File: src/rtl/fc_tx_arbiter_if.sv
// Request/grant bundle between the per-class TLP queues and the credit-aware TX arbiter.
// Class slices: bit/slice 0 = P, 1 = NP, 2 = CPL.
interface fc_tx_arbiter_if #(
  parameter int DATA_WIDTH = 8
);
  logic [2:0]              req;
  logic [3*DATA_WIDTH-1:0] hdr_need;
  logic [3*DATA_WIDTH-1:0] data_need;
  logic                    tx_done;
  logic [2:0]              gnt;
  logic                    busy;
  logic [2:0]              blocked;

  modport master (output req, hdr_need, data_need, tx_done, input gnt, busy, blocked);
  modport slave  (input req, hdr_need, data_need, tx_done, output gnt, busy, blocked);
endinterface

File: src/rtl/fc_tx_arbiter.sv
// VC0 credit-aware round-robin TX arbiter for P / NP / CPL requesters.
// Grants one TLP at a time and tracks the six credits-consumed counters.
module fc_tx_arbiter #(
  parameter int DATA_WIDTH = 8
) (
  input  logic                  clk,
  input  logic                  rst,
  fc_tx_arbiter_if.slave        bus,
  input  logic [DATA_WIDTH-1:0] PH_credit_limit,
  input  logic [DATA_WIDTH-1:0] PD_credit_limit,
  input  logic [DATA_WIDTH-1:0] NPH_credit_limit,
  input  logic [DATA_WIDTH-1:0] NPD_credit_limit,
  input  logic [DATA_WIDTH-1:0] CH_credit_limit,
  input  logic [DATA_WIDTH-1:0] CD_credit_limit,
  output logic [DATA_WIDTH-1:0] PH_credit_consumed,
  output logic [DATA_WIDTH-1:0] PD_credit_consumed,
  output logic [DATA_WIDTH-1:0] NPH_credit_consumed,
  output logic [DATA_WIDTH-1:0] NPD_credit_consumed,
  output logic [DATA_WIDTH-1:0] CH_credit_consumed,
  output logic [DATA_WIDTH-1:0] CD_credit_consumed
);
  localparam int           W    = DATA_WIDTH;
  localparam logic [W-1:0] HALF = {1'b1, {(W-1){1'b0}}};
  localparam logic [1:0]   CLS_CPL = 2'd2;

  typedef enum logic {IDLE, BUSY} state_t;

  state_t       state, next_state;
  logic [W-1:0] lim_h  [3];
  logic [W-1:0] lim_d  [3];
  logic [W-1:0] cons_h [3];
  logic [W-1:0] cons_d [3];
  logic [W-1:0] need_h [3];
  logic [W-1:0] need_d [3];
  logic [2:0]   credit_ok;
  logic [2:0]   eligible;
  logic [1:0]   ptr;
  logic [1:0]   win_idx;
  logic         win_found;
  logic         grant_en;
  logic [2:0]   gnt_q, gnt_d;

  assign lim_h[0] = PH_credit_limit;
  assign lim_d[0] = PD_credit_limit;
  assign lim_h[1] = NPH_credit_limit;
  assign lim_d[1] = NPD_credit_limit;
  assign lim_h[2] = CH_credit_limit;
  assign lim_d[2] = CD_credit_limit;

  assign PH_credit_consumed  = cons_h[0];
  assign PD_credit_consumed  = cons_d[0];
  assign NPH_credit_consumed = cons_h[1];
  assign NPD_credit_consumed = cons_d[1];
  assign CH_credit_consumed  = cons_h[2];
  assign CD_credit_consumed  = cons_d[2];

  // Modulo-2^W headroom test; a zero need never consumes credit, so it always fits.
  function automatic logic fits(input logic [W-1:0] limit,
                                input logic [W-1:0] used,
                                input logic [W-1:0] need);
    logic [W-1:0] headroom;
    headroom = limit - (used + need);
    return (need == '0) || (headroom <= HALF);
  endfunction

  for (genvar i = 0; i < 3; i++) begin : g_cls
    assign need_h[i]    = bus.hdr_need[i*W +: W];
    assign need_d[i]    = bus.data_need[i*W +: W];
    assign credit_ok[i] = fits(lim_h[i], cons_h[i], need_h[i]) &&
                          fits(lim_d[i], cons_d[i], need_d[i]);
  end

  assign eligible    = bus.req & credit_ok;
  assign bus.blocked = bus.req & ~credit_ok;
  assign bus.busy    = (state == BUSY);
  assign bus.gnt     = gnt_q;

  // Search starts one past the last winner and wraps P -> NP -> CPL -> P.
  always_comb begin
    logic [1:0] cand;
    win_found = 1'b0;
    win_idx   = ptr;
    cand      = ptr;
    for (int k = 0; k < 3; k++) begin
      cand = (cand == CLS_CPL) ? 2'd0 : cand + 2'd1;
      if (!win_found && eligible[cand]) begin
        win_found = 1'b1;
        win_idx   = cand;
      end
    end
  end

  // NOTE: every output of this block gets a default first, so no path can infer a latch.
  always_comb begin
    next_state = state;
    gnt_d      = '0;
    grant_en   = 1'b0;
    case (state)
      IDLE: begin
        if (win_found) begin
          next_state = BUSY;
          gnt_d      = 3'b001 << win_idx;
          grant_en   = 1'b1;
        end
      end
      BUSY: begin
        if (bus.tx_done) next_state = IDLE;
      end
      default: next_state = IDLE;
    endcase
  end

  // NOTE: sequential state uses non-blocking assignments so all registers update together.
  always_ff @(posedge clk) begin
    if (rst) state <= IDLE;
    else     state <= next_state;
  end

  // NOTE: the consumed counters are real architectural state, so reset clears them explicitly.
  always_ff @(posedge clk) begin
    if (rst) begin
      ptr   <= CLS_CPL;
      gnt_q <= '0;
      for (int i = 0; i < 3; i++) begin
        cons_h[i] <= '0;
        cons_d[i] <= '0;
      end
    end else begin
      gnt_q <= gnt_d;
      if (grant_en) begin
        ptr             <= win_idx;
        cons_h[win_idx] <= cons_h[win_idx] + need_h[win_idx];
        cons_d[win_idx] <= cons_d[win_idx] + need_d[win_idx];
      end
    end
  end
endmodule

File: src/flat_wrapper.sv
// flat-port wrapper written by rule: the top's interface ports become plain ports
module fc_tx_arbiter_flat 
#(
  parameter int DATA_WIDTH = 8
)
  (clk, rst, PH_credit_limit, PD_credit_limit, NPH_credit_limit, NPD_credit_limit, CH_credit_limit, CD_credit_limit, PH_credit_consumed, PD_credit_consumed, NPH_credit_consumed, NPD_credit_consumed, CH_credit_consumed, CD_credit_consumed, bus_req, bus_hdr_need, bus_data_need, bus_tx_done, bus_gnt, bus_busy, bus_blocked);
  fc_tx_arbiter_if #(.DATA_WIDTH(DATA_WIDTH)) bus_i ();
  input  logic clk;
  input  logic rst;
  input  logic [DATA_WIDTH-1:0] PH_credit_limit;
  input  logic [DATA_WIDTH-1:0] PD_credit_limit;
  input  logic [DATA_WIDTH-1:0] NPH_credit_limit;
  input  logic [DATA_WIDTH-1:0] NPD_credit_limit;
  input  logic [DATA_WIDTH-1:0] CH_credit_limit;
  input  logic [DATA_WIDTH-1:0] CD_credit_limit;
  output logic [DATA_WIDTH-1:0] PH_credit_consumed;
  output logic [DATA_WIDTH-1:0] PD_credit_consumed;
  output logic [DATA_WIDTH-1:0] NPH_credit_consumed;
  output logic [DATA_WIDTH-1:0] NPD_credit_consumed;
  output logic [DATA_WIDTH-1:0] CH_credit_consumed;
  output logic [DATA_WIDTH-1:0] CD_credit_consumed;
  input wire logic [$bits(bus_i.req)-1:0] bus_req;
  input wire logic [$bits(bus_i.hdr_need)-1:0] bus_hdr_need;
  input wire logic [$bits(bus_i.data_need)-1:0] bus_data_need;
  input wire logic [$bits(bus_i.tx_done)-1:0] bus_tx_done;
  output wire logic [$bits(bus_i.gnt)-1:0] bus_gnt;
  output wire logic [$bits(bus_i.busy)-1:0] bus_busy;
  output wire logic [$bits(bus_i.blocked)-1:0] bus_blocked;
  assign bus_i.req = bus_req;
  assign bus_i.hdr_need = bus_hdr_need;
  assign bus_i.data_need = bus_data_need;
  assign bus_i.tx_done = bus_tx_done;
  assign bus_gnt = bus_i.gnt;
  assign bus_busy = bus_i.busy;
  assign bus_blocked = bus_i.blocked;
  fc_tx_arbiter #(.DATA_WIDTH(DATA_WIDTH)) u_core (.clk(clk), .rst(rst), .bus(bus_i), .PH_credit_limit(PH_credit_limit), .PD_credit_limit(PD_credit_limit), .NPH_credit_limit(NPH_credit_limit), .NPD_credit_limit(NPD_credit_limit), .CH_credit_limit(CH_credit_limit), .CD_credit_limit(CD_credit_limit), .PH_credit_consumed(PH_credit_consumed), .PD_credit_consumed(PD_credit_consumed), .NPH_credit_consumed(NPH_credit_consumed), .NPD_credit_consumed(NPD_credit_consumed), .CH_credit_consumed(CH_credit_consumed), .CD_credit_consumed(CD_credit_consumed));
endmodule
File: config.mk
export PLATFORM = asap7
export DESIGN_NAME = fc_tx_arbiter_flat
export DESIGN_NICKNAME = d
export VERILOG_FILES = /design/src/rtl/fc_tx_arbiter_if.sv /design/src/rtl/fc_tx_arbiter.sv /design/src/flat_wrapper.sv
export SDC_FILE = /design/constraint.sdc
export NUM_CORES = 1
export LEC_CHECK = 0
export ABC_CLOCK_PERIOD_IN_PS = 1120
export BUFFER_PORTS_ARGS = -buffer_cell BUFx2_ASAP7_75t_R
export CAP_MARGIN = 20
export CORE_UTILIZATION = 42
export CORNER = TC
export DETAILED_ROUTE_END_ITERATION = 7
export GPL_ROUTABILITY_DRIVEN = 0
export GPL_TIMING_DRIVEN = 0
export PLACE_DENSITY = 0.74
export SYNTH_ARGS = -nofsm -noshare
export SYNTH_HDL_FRONTEND = slang
export SYNTH_SLANG_ARGS = --single-unit
File: constraint.sdc
# times in ps, capacitances in fF
create_clock -name clk -period 1120 [get_ports clk]
set_input_delay 168 -clock clk [delete_from_list [all_inputs] [get_ports clk]]
set_output_delay 168 -clock clk [all_outputs]
set_load 1 [all_outputs]
After elaboration in Yosys (flattened, before gate mapping)
Memory sizes are Yosys's and may differ from the RTL's.
Cells that the tools add are included.
{"block": "word_totals", "word_cells": 100, "ff_bits": 6, "memories": 2, "ram_bits": 48, "out_inout_bits": 55, "inputBits": 102}
{"block": "classes", "eq_ne": 3, "reduce_logical": 22, "n_lt_le_gt_ge": 10, "shifts": 1, "add_sub_neg": 17, "n_mux": 36, "bitwise": 6}
{"memory": "u_core.cons_d", "words": 3, "width": 8, "rd": 4, "rd_clocked_by_memory_dff": 0, "wr": 3, "line_no": "fc_tx_arbiter.sv:32", "text": "logic [W-1:0] cons_d [3];"}
{"memory": "u_core.cons_h", "words": 3, "width": 8, "rd": 4, "rd_clocked_by_memory_dff": 0, "wr": 3, "line_no": "fc_tx_arbiter.sv:31", "text": "logic [W-1:0] cons_h [3];"}
{"cell": "8-bit adder", "count": 8}
{"cell": "8-bit less-or-equal comparator (second input constant)", "count": 6}
{"cell": "8-bit logical NOT", "count": 6}
{"cell": "8-bit two-way mux", "count": 6}
{"cell": "8-bit subtractor", "count": 6}
{"cell": "8-bit binary-select mux with 2-bit select", "count": 2}
{"cell": "1-bit two-way mux", "count": 16}
{"cell": "2-bit two-way mux", "count": 8}
{"cell": "8-bit OR reduction", "count": 2}
{"cell": "2-bit by 3-bit < comparator with 1-bit output (second input constant)", "count": 3}
{"cell": "2-bit by 1-bit adder with 2-bit output (second input constant)", "count": 3}
{"cell": "3-bit AND", "count": 2}
{"cell": "1-bit binary-select mux with 2-bit select", "count": 3}
{"cell": "2-bit equality test (second input constant)", "count": 3}
{"cell": "1-bit logical OR", "count": 6}
{"cell": "1-bit logical AND", "count": 5}
{"cell": "3-bit >= comparator (second input constant)", "count": 1}
{"cell": "2-bit NOT with 3-bit output", "count": 1}
{"cell": "3-bit NOT", "count": 1}
{"cell": "3-bit OR reduction", "count": 1}
{"cell": "1-bit by 2-bit left shift with 3-bit output (first input constant)", "count": 1}
{"cell": "1-bit logical NOT", "count": 2}
{"cell": "1-bit NOT", "count": 2}
{"cell": "1-bit case mux with 2 select lines", "count": 1}

Logic depth before layout (Yosys ltp)
Gate-level depths: netlist of run 1.
{"block": "logic_depth", "word_depth": 22, "depth_mapped": 28, "ltp_nobuf": 25}

Worst setup path after synthesis of run 1
No wires, ideal clock.
{"block": "synth_timing", "path_type": "input -> register", "from": "in bus_data_need[18]", "to": "mem u_core.cons_h[1][6] (netlist name)", "n_path_buf": 3, "path_stages": 27, "slack_ps": 187.1, "arrival_time_ps": 914.8, "required_time_ps": 1101.9, "path_cell_list": "INVx1 > FAx1 > AO21x1 > AO32x1 > OR2x2 > FAx1 > OA21x2 > MAJx2 > XNOR2x2 > AO32x1 > OA21x2 > OAI21x1 > BUFx2 > AOI22x1 > BUFx6f > BUFx3 > AND2x2 > OR3x1 > NAND2x1 > AND2x2 > FAx1 > INVx1 > MAJx2 > AO221x1 > NAND2x1 > XNOR2x2 > OA21x2"}
{"element": "from (decl)", "line_no": "flat_wrapper.sv:24", "text": "input wire logic [$bits(bus_i.data_need)-1:0] bus_data_need;"}
{"element": "to (decl)", "line_no": "fc_tx_arbiter.sv:31"}

==> results.py, run 1 <==
metrics = {
    "outcome": {
        "outcome": "complete, no violations",
    },
    "floorplan": {
        "die_w_um": 18.0,
        "row_count": 59,
        "core_region_area_sq_um": 255,
        "start_util_pct": 42.3,
        "dieArea_sq_um": 325,
        "io_pins": 157,
        "die_h_um": 18.0,
    },
    "setup_path": {
        "worstPathArrival_ps": 1012,
        "cp_max_fo": 10,
        "slowest_stage": "FAx1",
        "cp-start-kind": "input port",
        "worstPathRequired_ps": 1171,
        "max_stage_delay_ps": 105,
        "path_class": "in -> reg",
        "endpoint_kind": "flop",
    },
    "sta": {
        "rsz0062_at_grt": "no",
        "max_freq_ghz": 1.04,
        "finalSetupTns_ps": 0,
        "finalClockSkew_ps": 5.96,
        "slew_headroom_pct": 50.2,
        "maxSlewViolCount": 0,
        "hold_viol_final": 0,
        "min_period_ps": 961,
        "finalSetupViolations": 0,
        "period_share_pct": 85.8,
        "tightest_slew_ps": 159,
    },
    "final_layout": {
        "drive_gt1_share_pct": 44.3,
        "num-fill-cells": 1369,
        "finalNetCount": 1219,
        "final_util_pct": 48.6,
        "area_growth_pct": 14.8,
        "diodes": 0,
    },
    "clocking": {
        "cts_made_buffers": 5,
        "h-tree-depth": 2,
        "cts_setup_buffers": 0,
        "cts.sinks": 54,
        "path_clk_slew_ps": 31,
        "ctsResizeCount": 0,
        "clk_path_buf_depth": 2,
        "postCtsHoldBufs": 0,
        "cts_root_buf": "BUFx4",
        "clkLatencyLatePin_ps": 63,
        "cts_tree": "built",
    },
    "logic_synthesis": {
        "yosysMostFrequentCell": "INVx1",
        "synth_flop_cell": "DFFHQNx1",
        "synth-seq-cells": 54,
        "syn_area_sq_um": 108,
        "synth_top_area_cell": "DFFHQNx1",
        "netlist_top_cells_count": "INVx1 (137), AO21x1 (77), OA21x2 (56), DFFHQNx1 (54), XNOR2x2 (53)",
        "synth.area.top_cells": "DFFHQNx1 (15%), FAx1 (8.9%), XNOR2x2 (7.9%)",
        "yosysWarnings": 3,
        "syn_area_per_cell_sq_um": 0.119,
        "yosysUniqueCellTypes": 45,
        "netlist_instances": 907,
        "synthesis.nets": 1056,
        "async_reset_ff_share_pct": 0,
        "yosysSeqAreaShare_pct": 14.6,
        "synth.top_cell.area_share_pct": 14.6,
    },
    "power_and_ir_drop": {
        "p_switching_w": 0.000346,
        "seqPwrFrac_pct": 12.9,
        "p_per_area_nw_per_um2": 5850,
        "power_leakage_nw": 102,
        "p_comb_share_pct": 81.9,
        "p_int_w": 0.000377,
        "ir_drop_uv": 1870,
        "p_sw_share_pct": 47.8,
        "clockPowerShare_pct": 5.3,
    },
    "route": {
        "wl_um": 2930,
        "drtAntennaViolNets": 0,
        "vias": 9424,
        "drt_iter0_markers": 254,
        "viasPerCell": 7.93,
        "wire_per_inst_um": 2.46,
        "firstDrtPassIters": 4,
        "drc": 0,
    },
    "global_route": {
        "grt_usage_pct": 10.6,
        "gr-total-overflow": 0,
        "grt_pass1_vias": 8412,
        "grt_first_pass_wirelength_um": 4380,
        "grt_max_degree": 17,
    },
    "placement": {
        "hpwl_um": 2460,
        "port-buffer-count": 156,
    },
    "hold_path": {
        "min_path_type": "reg -> reg",
    },
    "flow_run": {
        "maxCapViolations": 0,
    },
}
## layout by cell type (no fill, tap or decap), drive strengths merged, types with 27 or more instances in the layout
cell | synthesis | routed
OR2 | 27 | 27
INV | 140 | 141
OR3 | 35 | 35
BUF | 48 | 211
XOR2 | 31 | 31
FA | 47 | 47
XNOR2 | 57 | 57
DFFHQN | 54 | 54
AO21 | 77 | 77
AO221 | 27 | 27
NAND2 | 43 | 43
OA21 | 56 | 56
## flip-flops by register name (all words and copies together), names as in the netlist
name / flops
u_core.ptr: 2
u_core.cons_h: 24
u_core.bus.busy: 1
u_core.bus.gnt: 3
u_core.cons_d: 24
## metal layers
metal	vias to the layer above	share of wire (%)	track usage, %	wire (um)
M7	-	0	0	0
M5	0	3.4	2.31	99
M2	5117	34	24.6	1010
M4	113	14	2.66	406
M1	3413	-	-	-
M6	0	0	0	0
M3	781	48	22.1	1410
## critical path, delay by kind of cell
kind / cells / cell delay (ps)
compound gates: 9 / 268
simple gates: 6 / 143
xor+xnor: 2 / 68
buf+inv: 6 / 155
fa+ha+maj: 5 / 203
## cells by family after synthesis
group	count (synthesis)	synth area share, %
compound gates	291	32.8
simple gates	219	18.7
flops	54	14.6
fa+ha+maj	67	11.3
buf+inv	188	9.42
xor+xnor	88	13.2
## power groups by stage
stage	Combinational (W)	Clock, W	Sequential [W]
final	0.000592	0.0000382	0.0000930
after global routing	0.000612	0.0000394	0.0000935
after CTS	0.000587	0.0000382	0.0000928
after detailed placement	0.000585	0	0.0000956
after global placement	0.000581	0	0.0000956
after floorplan	0.000500	0	0.0000929
## final timing paths
kind	start	to	slack, ps	depth (start not counted)
worst max-delay path	bus_data_need[18]	u_core.cons_h[1][6]$_SDFFCE_PN0P_	159	28
worst min-delay path	u_core.bus.busy$_SDFF_PP0_	u_core.bus.busy$_SDFF_PP0_	69	2
worst max register to register	u_core.cons_d[2][2]$_SDFFCE_PN0P_	u_core.cons_h[1][6]$_SDFFCE_PN0P_	238	26
worst min register to register	u_core.bus.busy$_SDFF_PP0_	u_core.bus.busy$_SDFF_PP0_	69	2
## layout make-up
cell class / count / area, sq um / share of cell area [%]
multi-input cells: 665 / 81.8 / 66.2
plain buffers: 48 / 3.98 / 3.22
flip-flops and latches: 54 / 15.7 / 12.7
well taps: 118 / 3.44 / 2.78
clock inverters: 1 / 0.0729 / 0.0590
clock buffers: 7 / 1.02 / 0.826
inverters: 140 / 6.17 / 4.99
repair buffers: 156 / 11.4 / 9.20
## per-stage QoR
step | hold WS, ps | power (W) | setup slack [ps] | area (sq um) | std cells
floorplan | 67.8 | 0.000593 | 187 | 108 | 907
global placement | 69.4 | 0.000676 | 100 | 123 | 1181
detailed placement | 70.2 | 0.000680 | 94.3 | 123 | 1181
CTS | 69.2 | 0.000718 | 161 | 124 | 1189
global route | 71.6 | 0.000745 | 129 | 124 | 1189
finish | 68.8 | 0.000723 | 159 | 124 | 1189
Power figures use the tool's default switching activity.
==> run 2: changes to the inputs <==
Settings changed: ABC_AREA set to 1, CTS_CLUSTER_SIZE set to 30, PLACE_DENSITY 0.74 to 0.73.
==> run 2 against run 1 <==
Effect of this change: design area is 5.2% higher; clock skew is 0.44 ps lower; critical path type unchanged; register-to-register slack worse by 17 ps; worst hold slack worse by 8.0 ps; area after synthesis is 6.1% higher; count of clock-buffer cells in the layout is 1 lower; synthesized cell count is 10% higher; global-route usage is 0.87 points lower; via count is 6.6% lower; die area is 5.5% higher; flip-flop and latch count stayed put; wire length is 5.7% lower.
==> results.py, run 2 <==
metrics = {
    "outcome": {
        "outcome": "complete, no violations",
    },
    "setup_path": {
        "r2r-start": "u_core.cons_d[2][2]$_SDFFCE_PN0P_",
        "critPathMostFrequentCell": "OAI21x1",
        "reg2reg_slack_ps": 221,
        "cp-endpoint": "u_core.cons_d[2][6]$_SDFFCE_PN0P_",
        "rr_endpoint": "u_core.cons_d[0][6]$_SDFFCE_PN0P_",
        "r2r_cells": 31,
        "worstPathRequired_ps": 1166,
        "endpoint_kind": "flop",
        "max_stage_delay_ps": 96,
        "path_class": "in -> reg",
        "crit_start": "bus_data_need[18]",
        "slowest_stage": "FAx1",
        "cp-start-kind": "input port",
        "cp_max_fo": 10,
        "worstPathArrival_ps": 1004,
    },
    "clocking": {
        "h-tree-depth": 2,
        "cts_made_buffers": 5,
        "path_clk_slew_ps": 34,
        "cts_setup_buffers": 0,
        "clk_path_buf_depth": 2,
        "ctsResizeCount": 0,
        "cts_tree": "built",
        "postCtsHoldBufs": 0,
        "cts_root_buf": "BUFx4",
        "cts.sinks": 54,
        "clkLatencyLatePin_ps": 62,
    },
    "global_route": {
        "grt_first_pass_wirelength_um": 4250,
        "m3_usage_pct": 19.2,
        "grt_usage_pct": 9.77,
        "grt_pass1_vias": 8352,
        "gr-total-overflow": 0,
        "grt_busiest_layer": "M2",
        "use_m2_pct": 23.5,
        "globalRoutem4Util_pct": 2.66,
        "grt_max_degree": 17,
    },
    "logic_synthesis": {
        "yosysWarnings": 3,
        "yosysMostFrequentCell": "INVx1",
        "synth.area.top_cells": "DFFHQNx1 (14%), OAI21x1 (10%), FAx1 (8.4%)",
        "synth_flop_cell": "DFFHQNx1",
        "synth-seq-cells": 54,
        "yosysSeqAreaShare_pct": 13.8,
        "syn_area_per_cell_sq_um": 0.114,
        "netlist_top_cells_count": "INVx1 (204), NAND2x1 (105), OAI21x1 (101), NOR2x1 (88), AOI21x1 (79)",
        "yosysUniqueCellTypes": 42,
        "synthesis.nets": 1151,
        "async_reset_ff_share_pct": 0,
        "netlist_instances": 1002,
        "synth_top_area_cell": "DFFHQNx1",
        "synth.top_cell.area_share_pct": 13.8,
        "syn_area_sq_um": 114,
    },
    "sta": {
        "period_share_pct": 85.5,
        "finalClockSkew_ps": 5.52,
        "rsz0062_at_grt": "no",
        "max_freq_ghz": 1.04,
        "maxSlewViolCount": 0,
        "finalSetupViolations": 0,
        "min_period_ps": 958,
        "finalSetupTns_ps": 0,
        "hold_viol_final": 0,
        "slew_headroom_pct": 62.1,
        "tightest_slew_ps": 121,
    },
    "floorplan": {
        "io_pins": 157,
        "core_region_area_sq_um": 267,
        "dieArea_sq_um": 342,
        "die_h_um": 18.5,
        "row_count": 60,
        "die_w_um": 18.5,
        "start_util_pct": 42.9,
    },
    "route": {
        "drt_iter0_markers": 90,
        "viasPerCell": 6.85,
        "firstDrtPassIters": 4,
        "drtAntennaViolNets": 0,
        "wl_m3_um": 1300,
        "drc": 0,
        "wire_per_inst_um": 2.15,
        "vias": 8804,
        "wl_um": 2760,
        "wl_m2_um": 1040,
        "m4WireLength_um": 329,
    },
    "final_layout": {
        "area_growth_pct": 13.7,
        "diodes": 0,
        "final_cell_mix": "INVx1 (204), BUFx2 (160), NAND2x1 (105)",
        "final_common_cell": "INVx1",
        "drive_gt1_share_pct": 29.2,
        "final_util_pct": 48.7,
        "num-fill-cells": 1477,
        "finalNetCount": 1314,
    },
    "hold_path": {
        "min_path_type": "reg -> reg",
    },
    "flow_run": {
        "maxCapViolations": 0,
    },
    "placement": {
        "port-buffer-count": 156,
        "hpwl_um": 2500,
    },
}
run 2: worst max-delay path, delay by kind of cell:
family	cells	cell delay, ps
compound gates	11	220
buf+inv	8	153
fa+ha+maj	3	166
simple gates	9	221
xor+xnor	2	64
run 2: per-stage QoR:
step           instance area, sq um  worst slack (ps)  cells  hold slack [ps]
6_report                        130               162   1285             60.8
3_3_place_gp                    129               102   1278             59.5
2_1_floorplan                   114               197   1002             56.8
3_5_place_dp                    129              99.6   1278             59.5
5_1_grt                         130               121   1285             61.8
4_1_cts                         130               167   1285             59.5
run 2: layout make-up:
| type | count | area (sq um) | area share, % |
|---|---|---|---|
| Multi-Input combinational cell | 709 | 86.3 | 66.4 |
| Sequential cell | 54 | 15.7 | 12.1 |
| Timing Repair Buffer | 156 | 11.4 | 8.75 |
| Inverter | 214 | 9.58 | 7.37 |
| Tap cell | 120 | 3.50 | 2.69 |
| Buffer | 25 | 2.71 | 2.09 |
| Clock buffer | 6 | 0.714 | 0.549 |
| Clock inverter | 1 | 0.117 | 0.0897 |
run 2: worst min path at each step:
stage	start	end	cells past startpoint
3_5_place_dp	u_core.cons_d[0][0]$_SDFFCE_PN0P_	u_core.cons_d[0][0]$_SDFFCE_PN0P_	1
4_1_cts	u_core.cons_d[0][0]$_SDFFCE_PN0P_	u_core.cons_d[0][0]$_SDFFCE_PN0P_	1
3_3_place_gp	u_core.cons_d[0][0]$_SDFFCE_PN0P_	u_core.cons_d[0][0]$_SDFFCE_PN0P_	1
2_1_floorplan	u_core.cons_d[0][0]$_SDFFCE_PN0P_	u_core.cons_d[0][0]$_SDFFCE_PN0P_	1
6_report	u_core.cons_h[2][2]$_SDFFCE_PN0P_	u_core.cons_h[2][2]$_SDFFCE_PN0P_	1
5_1_grt	u_core.cons_d[0][0]$_SDFFCE_PN0P_	u_core.cons_d[0][0]$_SDFFCE_PN0P_	1
run 2: metal layers:
| layer | vias up | part of all wire, % |
|---|---|---|
| M7 | - | 0 |
| M6 | 0 | 0 |
| M5 | 2 | 3.2 |
| M4 | 89 | 12 |
| M3 | 574 | 47 |
| M2 | 4752 | 38 |
| M1 | 3387 | - |
run 2: kinds of logic after synthesis:
family | Yosys count | synth area share [%]
simple gates | 333 | 30.2
compound gates | 245 | 25.2
buf+inv | 239 | 10.7
xor+xnor | 80 | 11.3
flops | 54 | 13.8
fa+ha+maj | 51 | 8.85
Power of run 2 is left out: the tool's default activity adds up to more than one toggle a clock period on the data nets, which glitch-free logic cannot reach.
==> run 3: changes to the inputs <==
Settings changed: CORE_UTILIZATION 42 to 40, PLACE_DENSITY 0.73 to 0.71.
==> run 3 against run 2 <==
Effect of this change: fmax down 0.60%; clock skew down 0.32 ps; critical path depth unchanged; register-to-register slack worse by 8 ps; via count up 0.81%; worst hold slack worse by 0.85 ps; worst setup slack worse by 5.8 ps; die area up 4.4%; non-clock buffer count unchanged; sequential share of layout area about the same; utilization down 2.6 points; critical path type unchanged; critical endpoint unchanged.
==> results.py, run 3 (same netlist as run 2, synthesis figures left out) <==
metrics = {
    "global_route": {
        "grt_max_degree": 17,
        "grt_pass1_vias": 8287,
        "grt_first_pass_wirelength_um": 4310,
        "grt_usage_pct": 9.57,
        "gr-total-overflow": 0,
    },
    "setup_path": {
        "crit_buf_inv": 8,
        "slowest_stage": "FAx1",
        "cp_max_fo": 10,
        "r2r-start": "u_core.cons_d[2][2]$_SDFFCE_PN0P_",
        "critPathMostFrequentCell": "OAI21x1",
        "worstPathRequired_ps": 1166,
        "endpoint_kind": "flop",
        "crit_start": "bus_data_need[18]",
        "path_class": "in -> reg",
        "worstPathArrival_ps": 1010,
        "cp-start-kind": "input port",
        "critical-path-top-delay-family": "simple AND/OR/NAND/NOR gates",
        "max_stage_delay_ps": 96,
    },
    "clocking": {
        "path_clk_slew_ps": 33,
        "cts_made_buffers": 5,
        "cts_tree": "built",
        "cts.sinks": 54,
        "postCtsHoldBufs": 0,
        "clk_path_buf_depth": 2,
        "ctsResizeCount": 0,
        "clkLatencyLatePin_ps": 62,
        "cts_setup_buffers": 0,
        "h-tree-depth": 2,
        "cts_root_buf": "BUFx4",
    },
    "sta": {
        "tightest_slew_ps": 121,
        "min_period_ps": 964,
        "finalSetupViolations": 0,
        "max_freq_ghz": 1.04,
        "maxSlewViolCount": 0,
        "period_share_pct": 86.1,
        "rsz0062_at_grt": "no",
        "finalClockSkew_ps": 5.19,
        "hold_viol_final": 0,
        "slew_headroom_pct": 62.3,
        "finalSetupTns_ps": 0,
    },
    "final_layout": {
        "diodes": 0,
        "num-fill-cells": 1504,
        "final_cell_mix": "INVx1 (204), BUFx2 (160), NAND2x1 (105)",
        "finalNetCount": 1314,
        "multi_input_area_sq_um": 86.3,
        "area_growth_pct": 13.8,
        "ff_latch_area_sq_um": 15.7,
        "drive_gt1_share_pct": 29.2,
        "finalInstanceArea_sq_um": 130,
        "final_common_cell": "INVx1",
    },
    "flow_run": {
        "maxCapViolations": 0,
    },
    "floorplan": {
        "start_util_pct": 40.5,
        "core_region_area_sq_um": 282,
        "row_count": 62,
        "die_h_um": 18.9,
        "io_pins": 157,
        "dieArea_sq_um": 357,
        "die_w_um": 18.9,
    },
    "route": {
        "viasPerCell": 6.88,
        "drtAntennaViolNets": 0,
        "drc": 0,
        "vias": 8875,
        "firstDrtPassIters": 3,
        "wl_m3_um": 1310,
        "wl_m2_um": 1110,
        "drt_iter0_markers": 104,
        "wl_um": 2810,
        "wire_per_inst_um": 2.18,
        "m4WireLength_um": 293,
    },
    "placement": {
        "port-buffer-count": 156,
        "hpwl_um": 2530,
        "placed_area_sq_um": 129,
    },
    "outcome": {
        "outcome": "complete, no violations",
    },
    "hold_path": {
        "min_path_type": "reg -> reg",
        "min_from": "u_core.cons_h[0][0]$_SDFFCE_PN0P_",
    },
}
run 3: cell count changes in the layout (fill, tap and decap cells not counted):
cell / previous run / this run
INVx6: 1 / 0
INVx5: 0 / 1
BUFx10: 1 / 0
BUFx4f: 4 / 6
run 3: path summary, 6_finish.rpt:
kind	to	slack, ps	cells past startpoint
setup / recovery	u_core.cons_d[2][6]$_SDFFCE_PN0P_	156	33
hold / removal	u_core.cons_h[0][0]$_SDFFCE_PN0P_	60	1
setup reg to reg	u_core.cons_d[1][6]$_SDFFCE_PN0P_	214	31
hold reg to reg	u_core.cons_h[0][0]$_SDFFCE_PN0P_	60	1
run 3: routing by layer:
metal,GRT usage [%],part of all wire (%)
M3,18.7,47
M2,23.5,40
M7,0,0
M6,0,0
M4,1.99,10
M5,2.29,3.3
run 3: layout make-up:
type | instances | share of cell area (%)
Buffer | 25 | 2.08
Clock buffer | 7 | 0.571
Clock inverter | 1 | 0.0784
Inverter | 214 | 7.36
Multi-Input combinational cell | 709 | 66.3
Sequential cell | 54 | 12.1
Tap cell | 124 | 2.78
Timing Repair Buffer | 156 | 8.74
run 3: per-stage QoR:
step / hold slack (ps) / std cells / setup slack [ps] / util (%)
after floorplan: 56.8 / 1002 / 197 / -
after global placement: 59.5 / 1282 / 103 / 45.9
after detailed placement: 60.7 / 1282 / 95.3 / 45.9
after CTS: 60.6 / 1290 / 162 / 46.2
after global routing: 61.8 / 1290 / 125 / 46.2
final: 59.9 / 1290 / 156 / 46.2
run 3: worst reg2reg max path: cells and delay by family, from the launching register on:
kind	cells	stage delay, ps
flops	1	78
buf+inv	6	124
simple gates	9	230
fa+ha+maj	3	172
compound gates	11	224
xor+xnor	2	65
Power of run 3 is left out for the same reason.
